**config.mk**
```make
export PLATFORM = asap7
export DESIGN_NAME = clk_step_ctrl
export DESIGN_NICKNAME = d
export VERILOG_FILES = /design/src/rtl/clk_step_ctrl.sv
export SDC_FILE = /design/constraint.sdc
export NUM_CORES = 1
export LEC_CHECK = 0
export ABC_AREA = 1
export BUFFER_PORTS_ARGS = -buffer_cell BUFx2_ASAP7_75t_R
export CAP_MARGIN = 20
export CORE_ASPECT_RATIO = 0.8
export CORE_UTILIZATION = 45
export CORNER = BC
export DETAILED_ROUTE_END_ITERATION = 16
export GPL_TIMING_DRIVEN = 0
export HOLD_SLACK_MARGIN = 2.0
export PLACE_DENSITY = 0.68
export SLEW_MARGIN = 20
export SYNTH_ARGS = -nofsm -noshare
export SYNTH_HDL_FRONTEND = slang
export SYNTH_SLANG_ARGS = --single-unit
```
**constraint.sdc**
```tcl
# times in ps, capacitances in fF
create_clock -name clockin -period 350 [get_ports clockin]
set_input_delay 17.5 -clock clockin [delete_from_list [all_inputs] [get_ports clockin]]
set_output_delay 17.5 -clock clockin [all_outputs]
set_load 0.5 [all_outputs]
```
**src/rtl/clk_step_ctrl.sv**
```systemverilog
// Clock-enable sequencer for a stepped MCU: HALT / free RUN at a prescaled rate / single STEP
// triggered by a debounced pushbutton. en_count tallies every cycle clk_en was asserted.
module clk_step_ctrl #(
  parameter int CNT_W     = 26,
  parameter int DB_CYCLES = 50000
) (
  input  logic        clockin,
  input  logic        reset_n,
  input  logic        run_req,
  input  logic        halt_req,
  input  logic        step_btn,
  input  logic [4:0]  div_sel,
  input  logic        fclk_only,
  output logic        clk_en,
  output logic        halted,
  output logic [15:0] en_count,
  output logic [1:0]  dbg_state
);

  localparam int DB_W = (DB_CYCLES < 2) ? 1 : $clog2(DB_CYCLES);
  localparam logic [DB_W-1:0] DB_LAST = DB_W'(DB_CYCLES - 1);

  typedef enum logic [1:0] {
    ST_HALT = 2'd0,
    ST_RUN  = 2'd1,
    ST_STEP = 2'd2
  } state_t;

  state_t            state_q, state_d;
  logic [CNT_W-1:0]  cnt_q, cnt_d;
  logic              tap_q, tap_d;
  logic [4:0]        div_sel_q, div_sel_d;
  logic              sync1_q, sync1_d;
  logic              sync2_q, sync2_d;
  logic              db_level_q, db_level_d;
  logic [DB_W-1:0]   db_cnt_q, db_cnt_d;
  logic              clk_en_q, clk_en_d;
  logic              halted_q, halted_d;
  logic [15:0]       en_count_q, en_count_d;

  int   eff_tap;
  logic tap;
  logic div_change;
  logic tick;
  logic db_flip;
  logic step_ev;

  // Prescaler and tap edge detection; a div_sel change reloads the history and masks the tick.
  always_comb begin
    cnt_d   = cnt_q + CNT_W'(1);
    eff_tap = (int'(div_sel) > CNT_W - 1) ? CNT_W - 1 : int'(div_sel);
    tap     = 1'b0;
    for (int i = 0; i < CNT_W; i++) begin
      if (i == eff_tap) tap = cnt_q[i];
    end
    div_change = (div_sel != div_sel_q);
    tap_d      = tap;
    div_sel_d  = div_sel;
    tick       = tap & ~tap_q & ~div_change;
  end

  // Button path: two-flop synchronizer, then a level that only moves after DB_CYCLES stable samples.
  always_comb begin
    sync1_d    = step_btn;
    sync2_d    = sync1_q;
    db_flip    = (sync2_q != db_level_q) && (db_cnt_q == DB_LAST);
    db_level_d = db_flip ? sync2_q : db_level_q;
    if ((sync2_q == db_level_q) || db_flip) begin
      db_cnt_d = '0;
    end else begin
      db_cnt_d = db_cnt_q + DB_W'(1);
    end
    step_ev = db_flip & sync2_q;
  end

  // Next state plus registered outputs derived from the state being entered.
  always_comb begin
    state_d = state_q;
    case (state_q)
      ST_HALT: begin
        if (run_req && !halt_req) begin
          state_d = ST_RUN;
        end else if (step_ev && !run_req) begin
          state_d = ST_STEP;
        end
      end
      ST_RUN: begin
        if (halt_req) state_d = ST_HALT;
      end
      ST_STEP: state_d = ST_HALT;
      default: state_d = ST_HALT;
    endcase

    clk_en_d = 1'b0;
    case (state_d)
      ST_RUN:  clk_en_d = fclk_only | tick;
      ST_STEP: clk_en_d = 1'b1;
      default: clk_en_d = 1'b0;
    endcase
    halted_d   = (state_d == ST_HALT);
    en_count_d = en_count_q + {15'd0, clk_en_d};
  end

  always_ff @(posedge clockin or negedge reset_n) begin
    if (!reset_n) begin
      state_q    <= ST_HALT;
      cnt_q      <= '0;
      tap_q      <= 1'b0;
      div_sel_q  <= '0;
      sync1_q    <= 1'b0;
      sync2_q    <= 1'b0;
      db_level_q <= 1'b0;
      db_cnt_q   <= '0;
      clk_en_q   <= 1'b0;
      halted_q   <= 1'b1;
      en_count_q <= '0;
    end else begin
      state_q    <= state_d;
      cnt_q      <= cnt_d;
      tap_q      <= tap_d;
      div_sel_q  <= div_sel_d;
      sync1_q    <= sync1_d;
      sync2_q    <= sync2_d;
      db_level_q <= db_level_d;
      db_cnt_q   <= db_cnt_d;
      clk_en_q   <= clk_en_d;
      halted_q   <= halted_d;
      en_count_q <= en_count_d;
    end
  end

  assign clk_en    = clk_en_q;
  assign halted    = halted_q;
  assign en_count  = en_count_q;
  assign dbg_state = state_q;

endmodule

```
==> impl_metrics.env, run 1 <==
export IMPL_drive_above_1_share_pct=24.2
export IMPL_relSlewSlack_pct=76.4
export IMPL_clk_path_buf_depth=2
export IMPL_start_util_pct=46.7
export IMPL_clock_skew_ps=3.52
export IMPL_vias_per_cell=6.06
export IMPL_io_pins=31
export IMPL_ys_seq_area_share_pct=42.7
export IMPL_critPathMaxStageDelay_ps=55
export IMPL_ys_ff_latch=71
export IMPL_path_buf_inv=0
export IMPL_m3RoutedLength_um=544
export IMPL_cp_max_fo=4
export IMPL_vias=4070
export IMPL_synthDistinctLibCells=27
export IMPL_grt_pass1_vias=3923
export IMPL_antenna_cells=0
export IMPL_cts_inserted_buffers=9
export IMPL_fin_cells=672
export IMPL_wirelength_um=1100
export IMPL_route_m4_wl_um=73
export IMPL_m2Wirelength_um=452
export IMPL_finalCritPeriodShare_pct=86.2
export IMPL_setup_violations=0
export IMPL_cap_violations=0
export IMPL_grt_usage_pct=7.34
export IMPL_outcome="finished clean"
export IMPL_critPathCaptureType="register"
export IMPL_setup_slack_ps=48.3
export IMPL_ant_nets=0
export IMPL_synth_avg_cell_area_um2=0.140
export IMPL_tightest_slew_ps=75.4
export IMPL_cp_arrival_ps=336
export IMPL_areaGrowthSynthToFinish_pct=19.0
export IMPL_die_h_um=12.6
export IMPL_path_cells="NOR2x1, AND3x1, NAND2x1, NOR2x1, NAND2x1, OR4x1, NOR2x1, AND2x2, NAND2x1, NOR3x1, NAND3x1, XOR2x2"
export IMPL_postCtsHoldBufs=23
export IMPL_routabilityCongestion=0.546
export IMPL_drtIter0Drc=57
export IMPL_crit_slowest_cell="DFFASRHQNx1"
export IMPL_crit_path_start_kind="register"
export IMPL_cp_depth=12
export IMPL_p_total_uw=622
export IMPL_hold_viol_final=0
export IMPL_required_ps=385
export IMPL_leakage_nw=36.5
export IMPL_synth_area_um2=63.1
export IMPL_fin_crit_ps=302
export IMPL_clkSinkCount=71
export IMPL_numPortBuffers=30
export IMPL_first_pass_iters=3
export IMPL_hold_path_class="input pin to register"
export IMPL_hold_depth=4
export IMPL_place_ws_ps=50.0
export IMPL_postCtsResizedCells=0
export IMPL_insertion_delay_ps=48
export IMPL_die_area_um2=192
export IMPL_clk_pin_slew_worst_paths_ps=18
export IMPL_cts_htree_levels=3
export IMPL_drc_errors=0
export IMPL_ir_drop_mv=2.66
export IMPL_post_cts_repair_setup_buffers=0
export IMPL_std_cell_rows=38
export IMPL_criticalPathCategory="register to register"
export IMPL_tns_ps=0
export IMPL_yosys_warnings=1
export IMPL_fmax_mhz=3310
export IMPL_fp_coreArea_um2=135
export IMPL_path_delay_family="simple AND/OR/NAND/NOR gates"
export IMPL_rsz0062_at_grt="false"
export IMPL_drv_slew=0
export IMPL_grt_ovfl_total=0
export IMPL_cts_tree="built"
export IMPL_layout_commonest_cell="INVx1"
export IMPL_grt_pass1_wl_um=1830
export IMPL_nNetsFinal=602
export IMPL_cts_root_buf="BUFx4"
export IMPL_final_cell_mix="91 x INVx1, 71 x DFFASRHQNx1, 71 x TIEHIx1"
export IMPL_place_inst=626
export IMPL_fillers=699
export IMPL_syn_inst=450
export IMPL_grt_max_degree=72
export IMPL_reg2regPathDepth=12
export IMPL_power_density_nw_per_um2=8280
export IMPL_post_drt_wl_per_cell_um=1.63
export IMPL_dp_hpwl_um=805
export IMPL_die_w_um=15.2
cells in the mapped netlist (all sizes together):
| library cell | count | share of area [%] |
|---|---|---|
| AND2 | 13 | 1.8 |
| AND3 | 27 | 3.7 |
| BUF | 7 | 1.1 |
| OR2 | 1 | 0.14 |
| NAND2 | 43 | 6.2 |
| XNOR2 | 2 | 0.51 |
| AO21 | 10 | 1.4 |
| AND4 | 8 | 1.3 |
| AND5 | 3 | 0.55 |
| NOR2 | 58 | 8.2 |
| OR4 | 8 | 1.3 |
| DFFASRHQN | 71 | 43 |
| TIEHI | 1 | 0.069 |
| OAI21 | 16 | 3.0 |
| INV | 93 | 6.5 |
| AOI211 | 1 | 0.28 |
| OA21 | 3 | 0.49 |
| NAND3 | 27 | 6.9 |
| AOI21 | 13 | 2.4 |
| XOR2 | 38 | 9.7 |
| NOR3 | 7 | 1.8 |
power breakdown:
part           total, mW  leakage, nW  switching (mW)  internal [mW]
clock              0.232         1.51           0.114          0.118
combinational      0.154         27.5          0.0884         0.0657
sequential         0.236         7.51          0.0142          0.221
total              0.622         36.5           0.216          0.406
worst reg2reg max path, delay by kind of cell, from the launching register on:
family | cells | stage delay [ps]
simple gates | 11 | 209
flops | 1 | 55
xor+xnor | 1 | 25
per-layer routing:
layer,vias to the layer above,GRT usage (%),share of wire (%)
M2,2269,17.7,41
M4,31,2.28,6.7
M3,165,14.0,50
M6,0,0,0
M5,0,2.16,2.5
M1,1605,-,-
M7,-,0,0
sequential cells by signal (all words and copies together) (netlist names):
register and count:
clk_en 1, cnt_q 26, db_cnt_q 16, db_level_q 1
dbg_state 2, div_sel_q 5, en_count 16, halted 1
sync1_q 1, sync2_q 1, tap_q 1
worst paths after layout:
path | startpoint | endpoint | slack (ps)
setup / recovery | cnt_q[0] | cnt_q[25] | 48
hold / removal | div_sel[1] | div_sel_q[1] | 6
setup reg to reg | cnt_q[0] | cnt_q[25] | 48
hold reg to reg | sync1_q | sync2_q | 34
max in group asynchronous | reset_n | dbg_state[1] | 292
min in group asynchronous | reset_n | halted | 12
logic make-up (layout without fill, tap and decap cells):
family | after synthesis | in the layout | synth area share, %
AND/OR/NAND/NOR | 195 | 195 | 31.9
buffers and inverters | 100 | 176 | 7.60
flip-flops | 71 | 71 | 42.7
AO/OA/AOI/OAI | 43 | 43 | 7.51
XOR/XNOR | 40 | 40 | 10.2
other | 1 | 71 | 0.0693
per-stage QoR:
step | hold slack (ps) | area, µm² | utilization, %
6_report | 6.12 | 75.1 | 55.6
5_1_grt | 3.42 | 75.1 | 55.6
3_5_place_dp | 18.6 | 70.6 | 52.2
4_1_cts | 4.46 | 74.1 | 54.8
3_3_place_gp | 18.6 | 70.6 | 52.2
2_1_floorplan | -8.29 | 66.2 | -
final cells by class:
type                    instances  area [µm²]  area share, %
clock inverters                 4       0.306          0.408
inverters                      93        4.10           5.45
flip-flops and latches         71        26.9           35.8
plain buffers                   7       0.700          0.932
multi-input cells             278        31.3           41.7
tie cells                      71        3.11           4.13
well taps                      76        2.22           2.95
clock buffers                  12        1.56           2.08
repair buffers                 60        4.87           6.48
No activity file was read; power rests on OpenSTA's default activity.
==> run 2: changes to the inputs <==
--- a/config.mk
+++ b/config.mk
@@ -15,6 +15,7 @@
 export GPL_TIMING_DRIVEN = 0
 export HOLD_SLACK_MARGIN = 2.0
 export PLACE_DENSITY = 0.68
+export RECOVER_POWER = 100
 export SLEW_MARGIN = 20
 export SYNTH_ARGS = -nofsm -noshare
 export SYNTH_HDL_FRONTEND = slang
==> impl_metrics.env, run 2 (same netlist as run 1, synthesis figures left out) <==
export IMPL_cap_violations=0
export IMPL_cp_arrival_ps=355
export IMPL_fp_coreArea_um2=135
export IMPL_drc_errors=0
export IMPL_critPathMostFrequentCell="BUFx2"
export IMPL_vias_per_cell=6.07
export IMPL_largest_register_ffs=26
export IMPL_path_cells="BUFx2, BUFx2, BUFx2, BUFx2, BUFx2, INVx1, OAI21x1, BUFx2, NOR2x1, NAND2x1, NAND2x1, NOR2x1, NAND2x1, NOR2x1, NAND2x1, OAI21x1, AOI21x1, NAND3x1, NOR2x1, XOR2x2"
export IMPL_m3RoutedLength_um=539
export IMPL_grt_pass1_wl_um=1830
export IMPL_seq_power_share_pct=38.1
export IMPL_drv_slew=0
export IMPL_ant_nets=0
export IMPL_drive_above_1_share_pct=23.8
export IMPL_crit_path_start_kind="input pin"
export IMPL_switching_share_pct=34.9
export IMPL_clock_skew_ps=3.37
export IMPL_grt_usage_pct=7.34
export IMPL_dp_hpwl_um=805
export IMPL_io_pins=31
export IMPL_die_h_um=12.6
export IMPL_clk_pin_slew_worst_paths_ps=18
export IMPL_crit_slowest_cell="BUFx2"
export IMPL_antenna_cells=0
export IMPL_outcome="finished clean"
export IMPL_power_frac_clock_pct=37.6
export IMPL_nNetsFinal=602
export IMPL_setup_violations=0
export IMPL_tightest_slew_ps=90.7
export IMPL_die_area_um2=192
export IMPL_path_buf_inv=7
export IMPL_cts_inserted_buffers=9
export IMPL_finalCritPeriodShare_pct=91.9
export IMPL_criticalPathCategory="input pin to register"
export IMPL_leakage_nw=35.8
export IMPL_first_pass_iters=4
export IMPL_required_ps=383
export IMPL_post_drt_wl_per_cell_um=1.63
export IMPL_cts_tree="built"
export IMPL_final_cell_mix="92 x INVx1, 71 x DFFASRHQNx1, 71 x TIEHIx1"
export IMPL_cts_root_buf="BUFx4"
export IMPL_wirelength_um=1090
export IMPL_numPortBuffers=30
export IMPL_post_cts_repair_setup_buffers=0
export IMPL_ir_drop_mv=2.65
export IMPL_clkSinkCount=71
export IMPL_routabilityCongestion=0.546
export IMPL_fillers=703
export IMPL_p_switching_uw=216
export IMPL_grt_pass1_vias=3923
export IMPL_m2Wirelength_um=450
export IMPL_combPwrFrac_pct=24.3
export IMPL_areaGrowthSynthToFinish_pct=18.0
export IMPL_postCtsHoldBufs=23
export IMPL_relSlewSlack_pct=71.7
export IMPL_placed_area_um2=70.6
export IMPL_tns_ps=0
export IMPL_final_cell_area_um2=74.5
export IMPL_vias=4078
export IMPL_critPathMaxStageDelay_ps=32
export IMPL_cp_max_fo=10
export IMPL_regMostFlops="cnt_q"
export IMPL_clk_path_buf_depth=2
export IMPL_fin_crit_ps=322
export IMPL_insertion_delay_ps=48
export IMPL_std_cell_rows=38
export IMPL_whs_ps=6.05
export IMPL_drtIter0Drc=48
export IMPL_internal_power_uw=403
export IMPL_path_delay_family="buffers and inverters"
export IMPL_fmax_mhz=3110
export IMPL_rsz0062_at_grt="false"
export IMPL_postCtsResizedCells=0
export IMPL_hold_viol_final=0
export IMPL_layout_commonest_cell="INVx1"
export IMPL_cts_htree_levels=3
export IMPL_critPathCaptureType="register"
export IMPL_route_m4_wl_um=74
export IMPL_grt_max_degree=72
export IMPL_die_w_um=15.2
export IMPL_power_density_nw_per_um2=8310
export IMPL_grt_ovfl_total=0
export IMPL_start_util_pct=46.7
export IMPL_hold_path_class="input pin to register"
-- run 2: changes by cell type in the layout (fill, tap and decap cells not counted) --
cell,before,now
BUFx16f,2,0
INVx2,2,1
BUFx2,60,64
BUFx6f,2,1
NOR2x1,56,57
INVx1,91,92
NOR2x2,2,1
BUFx3,3,2
-- run 2: metrics by stage --
| step | cells | setup WS, ps | power, mW | utilization, % |
|---|---|---|---|---|
| 2_1_floorplan | 520 | 75.7 | 0.347 | - |
| 3_3_place_gp | 626 | 54.8 | 0.384 | 52.2 |
| 3_5_place_dp | 626 | 50.0 | 0.386 | 52.2 |
| 4_1_cts | 665 | 47.1 | 0.623 | 54.8 |
| 5_1_grt | 672 | 16.6 | 0.641 | 55.1 |
| 6_report | 672 | 28.4 | 0.619 | 55.1 |
-- run 2: per-layer routing --
metal  share of wire (%)  global-route usage [%]
M4                   6.8                    2.28
M5                   2.6                    2.16
M7                     0                       0
M3                    49                    14.0
M6                     0                       0
M2                    41                    17.7
-- run 2: power groups by stage --
stage	Sequential (mW)	Clock (mW)	Combinational (mW)
floorplan	0.240	0	0.107
global placement	0.242	0	0.142
detailed placement	0.242	0	0.144
CTS	0.236	0.237	0.150
global route	0.237	0.246	0.159
finish	0.236	0.232	0.151
-- run 2: worst reg2reg max path, delay by kind of cell, from the launching register on --
family / cells / stage delay (ps)
and+or+nand+nor: 11 / 210
xor gates and xnor gates: 1 / 25
DFF: 1 / 55
-- run 2: final timing paths --
path | from | endpoint | slack, ps | cells past startpoint
worst max-delay path | div_sel[0] | en_count[4] | 28 | 20
worst min-delay path | div_sel[1] | div_sel_q[1] | 6 | 4
worst max register to register | cnt_q[0] | cnt_q[25] | 48 | 12
worst min register to register | sync1_q | sync2_q | 34 | 1
max in group asynchronous | reset_n | cnt_q[0] | 245 | 6
min in group asynchronous | reset_n | halted | 8 | 5
-- run 2: layout make-up --
type / count / area, µm² / area share [%]
Buffer: 7 / 0.612 / 0.822
Clock buffer: 12 / 1.56 / 2.10
Clock inverter: 4 / 0.306 / 0.411
Inverter: 93 / 4.08 / 5.48
Multi-Input combinational cell: 278 / 31.3 / 42.0
Sequential cell: 71 / 26.9 / 36.1
Tap cell: 76 / 2.22 / 2.98
Tie cell: 71 / 3.11 / 4.17
Timing Repair Buffer: 60 / 4.37 / 5.87
==> run 3: changes to the inputs <==
==> constraint.sdc (replaced) <==
# times in ps, capacitances in fF
create_clock -name clockin -period 300 [get_ports clockin]
set_input_delay 15 -clock clockin [delete_from_list [all_inputs] [get_ports clockin]]
set_output_delay 15 -clock clockin [all_outputs]
set_load 0.5 [all_outputs]
==> impl_metrics.env, run 3 (same netlist as run 1, synthesis figures left out) <==
export IMPL_outcome="finished clean"
export IMPL_criticalPathCategory="input pin to register"
export IMPL_nNetsFinal=611
export IMPL_final_cell_mix="91 x INVx1, 71 x DFFASRHQNx1, 71 x TIEHIx1"
export IMPL_die_h_um=12.6
export IMPL_clock_skew_ps=3.52
export IMPL_tightest_slew_ps=99.2
export IMPL_cp_max_fo=10
export IMPL_fin_crit_ps=285
export IMPL_place_ws_ps=-0.0468
export IMPL_grt_pass1_wl_um=1830
export IMPL_clk_path_buf_depth=2
export IMPL_std_cell_rows=38
export IMPL_crit_path_start_kind="input pin"
export IMPL_combPwrFrac_pct=24.6
export IMPL_multi_input_area_um2=31.3
export IMPL_critPathCaptureType="register"
export IMPL_io_pins=31
export IMPL_ant_nets=0
export IMPL_routabilityCongestion=0.546
export IMPL_regMostFlops="cnt_q"
export IMPL_drtIter0Drc=58
export IMPL_seq_power_share_pct=38.0
export IMPL_grt_ovfl_total=0
export IMPL_p_switching_uw=252
export IMPL_vias_per_cell=6.10
export IMPL_fillers=705
export IMPL_dp_hpwl_um=805
export IMPL_largest_register_ffs=26
export IMPL_tns_ps=0
export IMPL_setup_slack_ps=14.8
export IMPL_relSlewSlack_pct=69.0
export IMPL_required_ps=333
export IMPL_start_util_pct=46.7
export IMPL_post_drt_wl_per_cell_um=1.62
export IMPL_grt_max_degree=72
export IMPL_fp_coreArea_um2=135
export IMPL_vias=4154
export IMPL_grt_usage_pct=7.36
export IMPL_setup_violations=0
export IMPL_cp_arrival_ps=318
export IMPL_drc_errors=0
export IMPL_cts_root_buf="BUFx4"
export IMPL_areaGrowthSynthToFinish_pct=19.3
export IMPL_drv_slew=0
export IMPL_insertion_delay_ps=48
export IMPL_cts_htree_levels=3
export IMPL_leakage_nw=36.8
export IMPL_die_area_um2=192
export IMPL_switching_share_pct=34.8
export IMPL_power_density_nw_per_um2=9600
export IMPL_grt_pass1_vias=3913
export IMPL_die_w_um=15.2
export IMPL_power_frac_clock_pct=37.4
export IMPL_clkSinkCount=71
export IMPL_wirelength_um=1100
export IMPL_layout_commonest_cell="INVx1"
export IMPL_cts_inserted_buffers=9
export IMPL_ir_drop_mv=3.11
export IMPL_rsz0062_at_grt="false"
export IMPL_fmax_mhz=3510
export IMPL_drive_above_1_share_pct=25.3
export IMPL_hold_path_class="input pin to register"
export IMPL_first_pass_iters=3
export IMPL_cts_tree="built"
export IMPL_clk_pin_slew_worst_paths_ps=17
export IMPL_hold_viol_final=0
export IMPL_antenna_cells=0
export IMPL_finalCritPeriodShare_pct=95.1
export IMPL_numPortBuffers=30
export IMPL_internal_power_uw=471
export IMPL_cap_violations=0
export IMPL_seq_area_um2=26.9
==> run 3: critical path, stage by stage <==
cell     delay [ps]
BUFx2            11
BUFx2            13
BUFx2            13
BUFx2            13
BUFx3            18
INVx2            16
OAI21x1          12
BUFx6f           19
NOR2x1           19
INVx1            10
OAI21x1          10
NOR2x1           14
NAND2x1          11
NOR2x1            9
NAND2x1          11
OAI21x1           9
AOI21x1          24
NAND3x1          19
NOR2x1           16
XOR2x2           27
==> run 3: worst paths after layout <==
check	startpoint	endpoint	slack, ps	cells past startpoint
worst min-delay path	div_sel[4]	div_sel_q[4]	4	4
min in group asynchronous	reset_n	en_count[7]	11	4
max in group asynchronous	reset_n	halted	244	4
worst min register to register	sync1_q	sync2_q	34	1
worst max-delay path	div_sel[0]	en_count[4]	15	20
worst max register to register	db_cnt_q[0]	db_cnt_q[15]	16	13
==> run 3: power groups by stage <==
| stage | clock network (mW) | registers [mW] | logic (mW) |
|---|---|---|---|
| 3_5_place_dp | 0 | 0.282 | 0.168 |
| 3_3_place_gp | 0 | 0.282 | 0.166 |
| 2_1_floorplan | 0 | 0.280 | 0.125 |
| 6_report | 0.271 | 0.275 | 0.178 |
| 5_1_grt | 0.286 | 0.276 | 0.187 |
| 4_1_cts | 0.276 | 0.275 | 0.176 |
==> run 3: final cells by class <==
cell class                      instances  area share (%)
Sequential cell                        71            35.7
Clock inverter                          4           0.407
Inverter                               93            5.44
Multi-Input combinational cell        278            41.6
Tap cell                               76            2.94
Tie cell                               71            4.12
Clock buffer                           12            2.07
Buffer                                  7           0.930
Timing Repair Buffer                   69            6.76
==> run 3: per-layer routing <==
metal / GRT usage, % / vias to the layer above / routed length [µm]
M7: 0 / - / 0
M6: 0 / 0 / 0
M5: 2.16 / 0 / 28
M4: 2.28 / 32 / 85
M3: 14.0 / 179 / 547
M2: 17.8 / 2319 / 441
M1: - / 1624 / -
==> run 3: per-stage QoR <==
stage	instance area (µm²)	cells	util, %	power (mW)	hold slack [ps]
5_1_grt	75.3	681	55.7	0.749	2.46
3_3_place_gp	70.6	626	52.2	0.448	16.1
2_1_floorplan	66.2	520	-	0.405	-10.8
3_5_place_dp	70.6	626	52.2	0.451	16.1
4_1_cts	74.4	669	55.1	0.727	2.64
6_report	75.3	681	55.7	0.723	4.40
==> run 3: repair_timing <==
item	CTS	global route
pin swaps	0	2
endpoints found under the setup margin	2	4
hold buffers	25	3
resized for setup	0	1
endpoints found under the hold margin	9	17
setup buffers	2	7
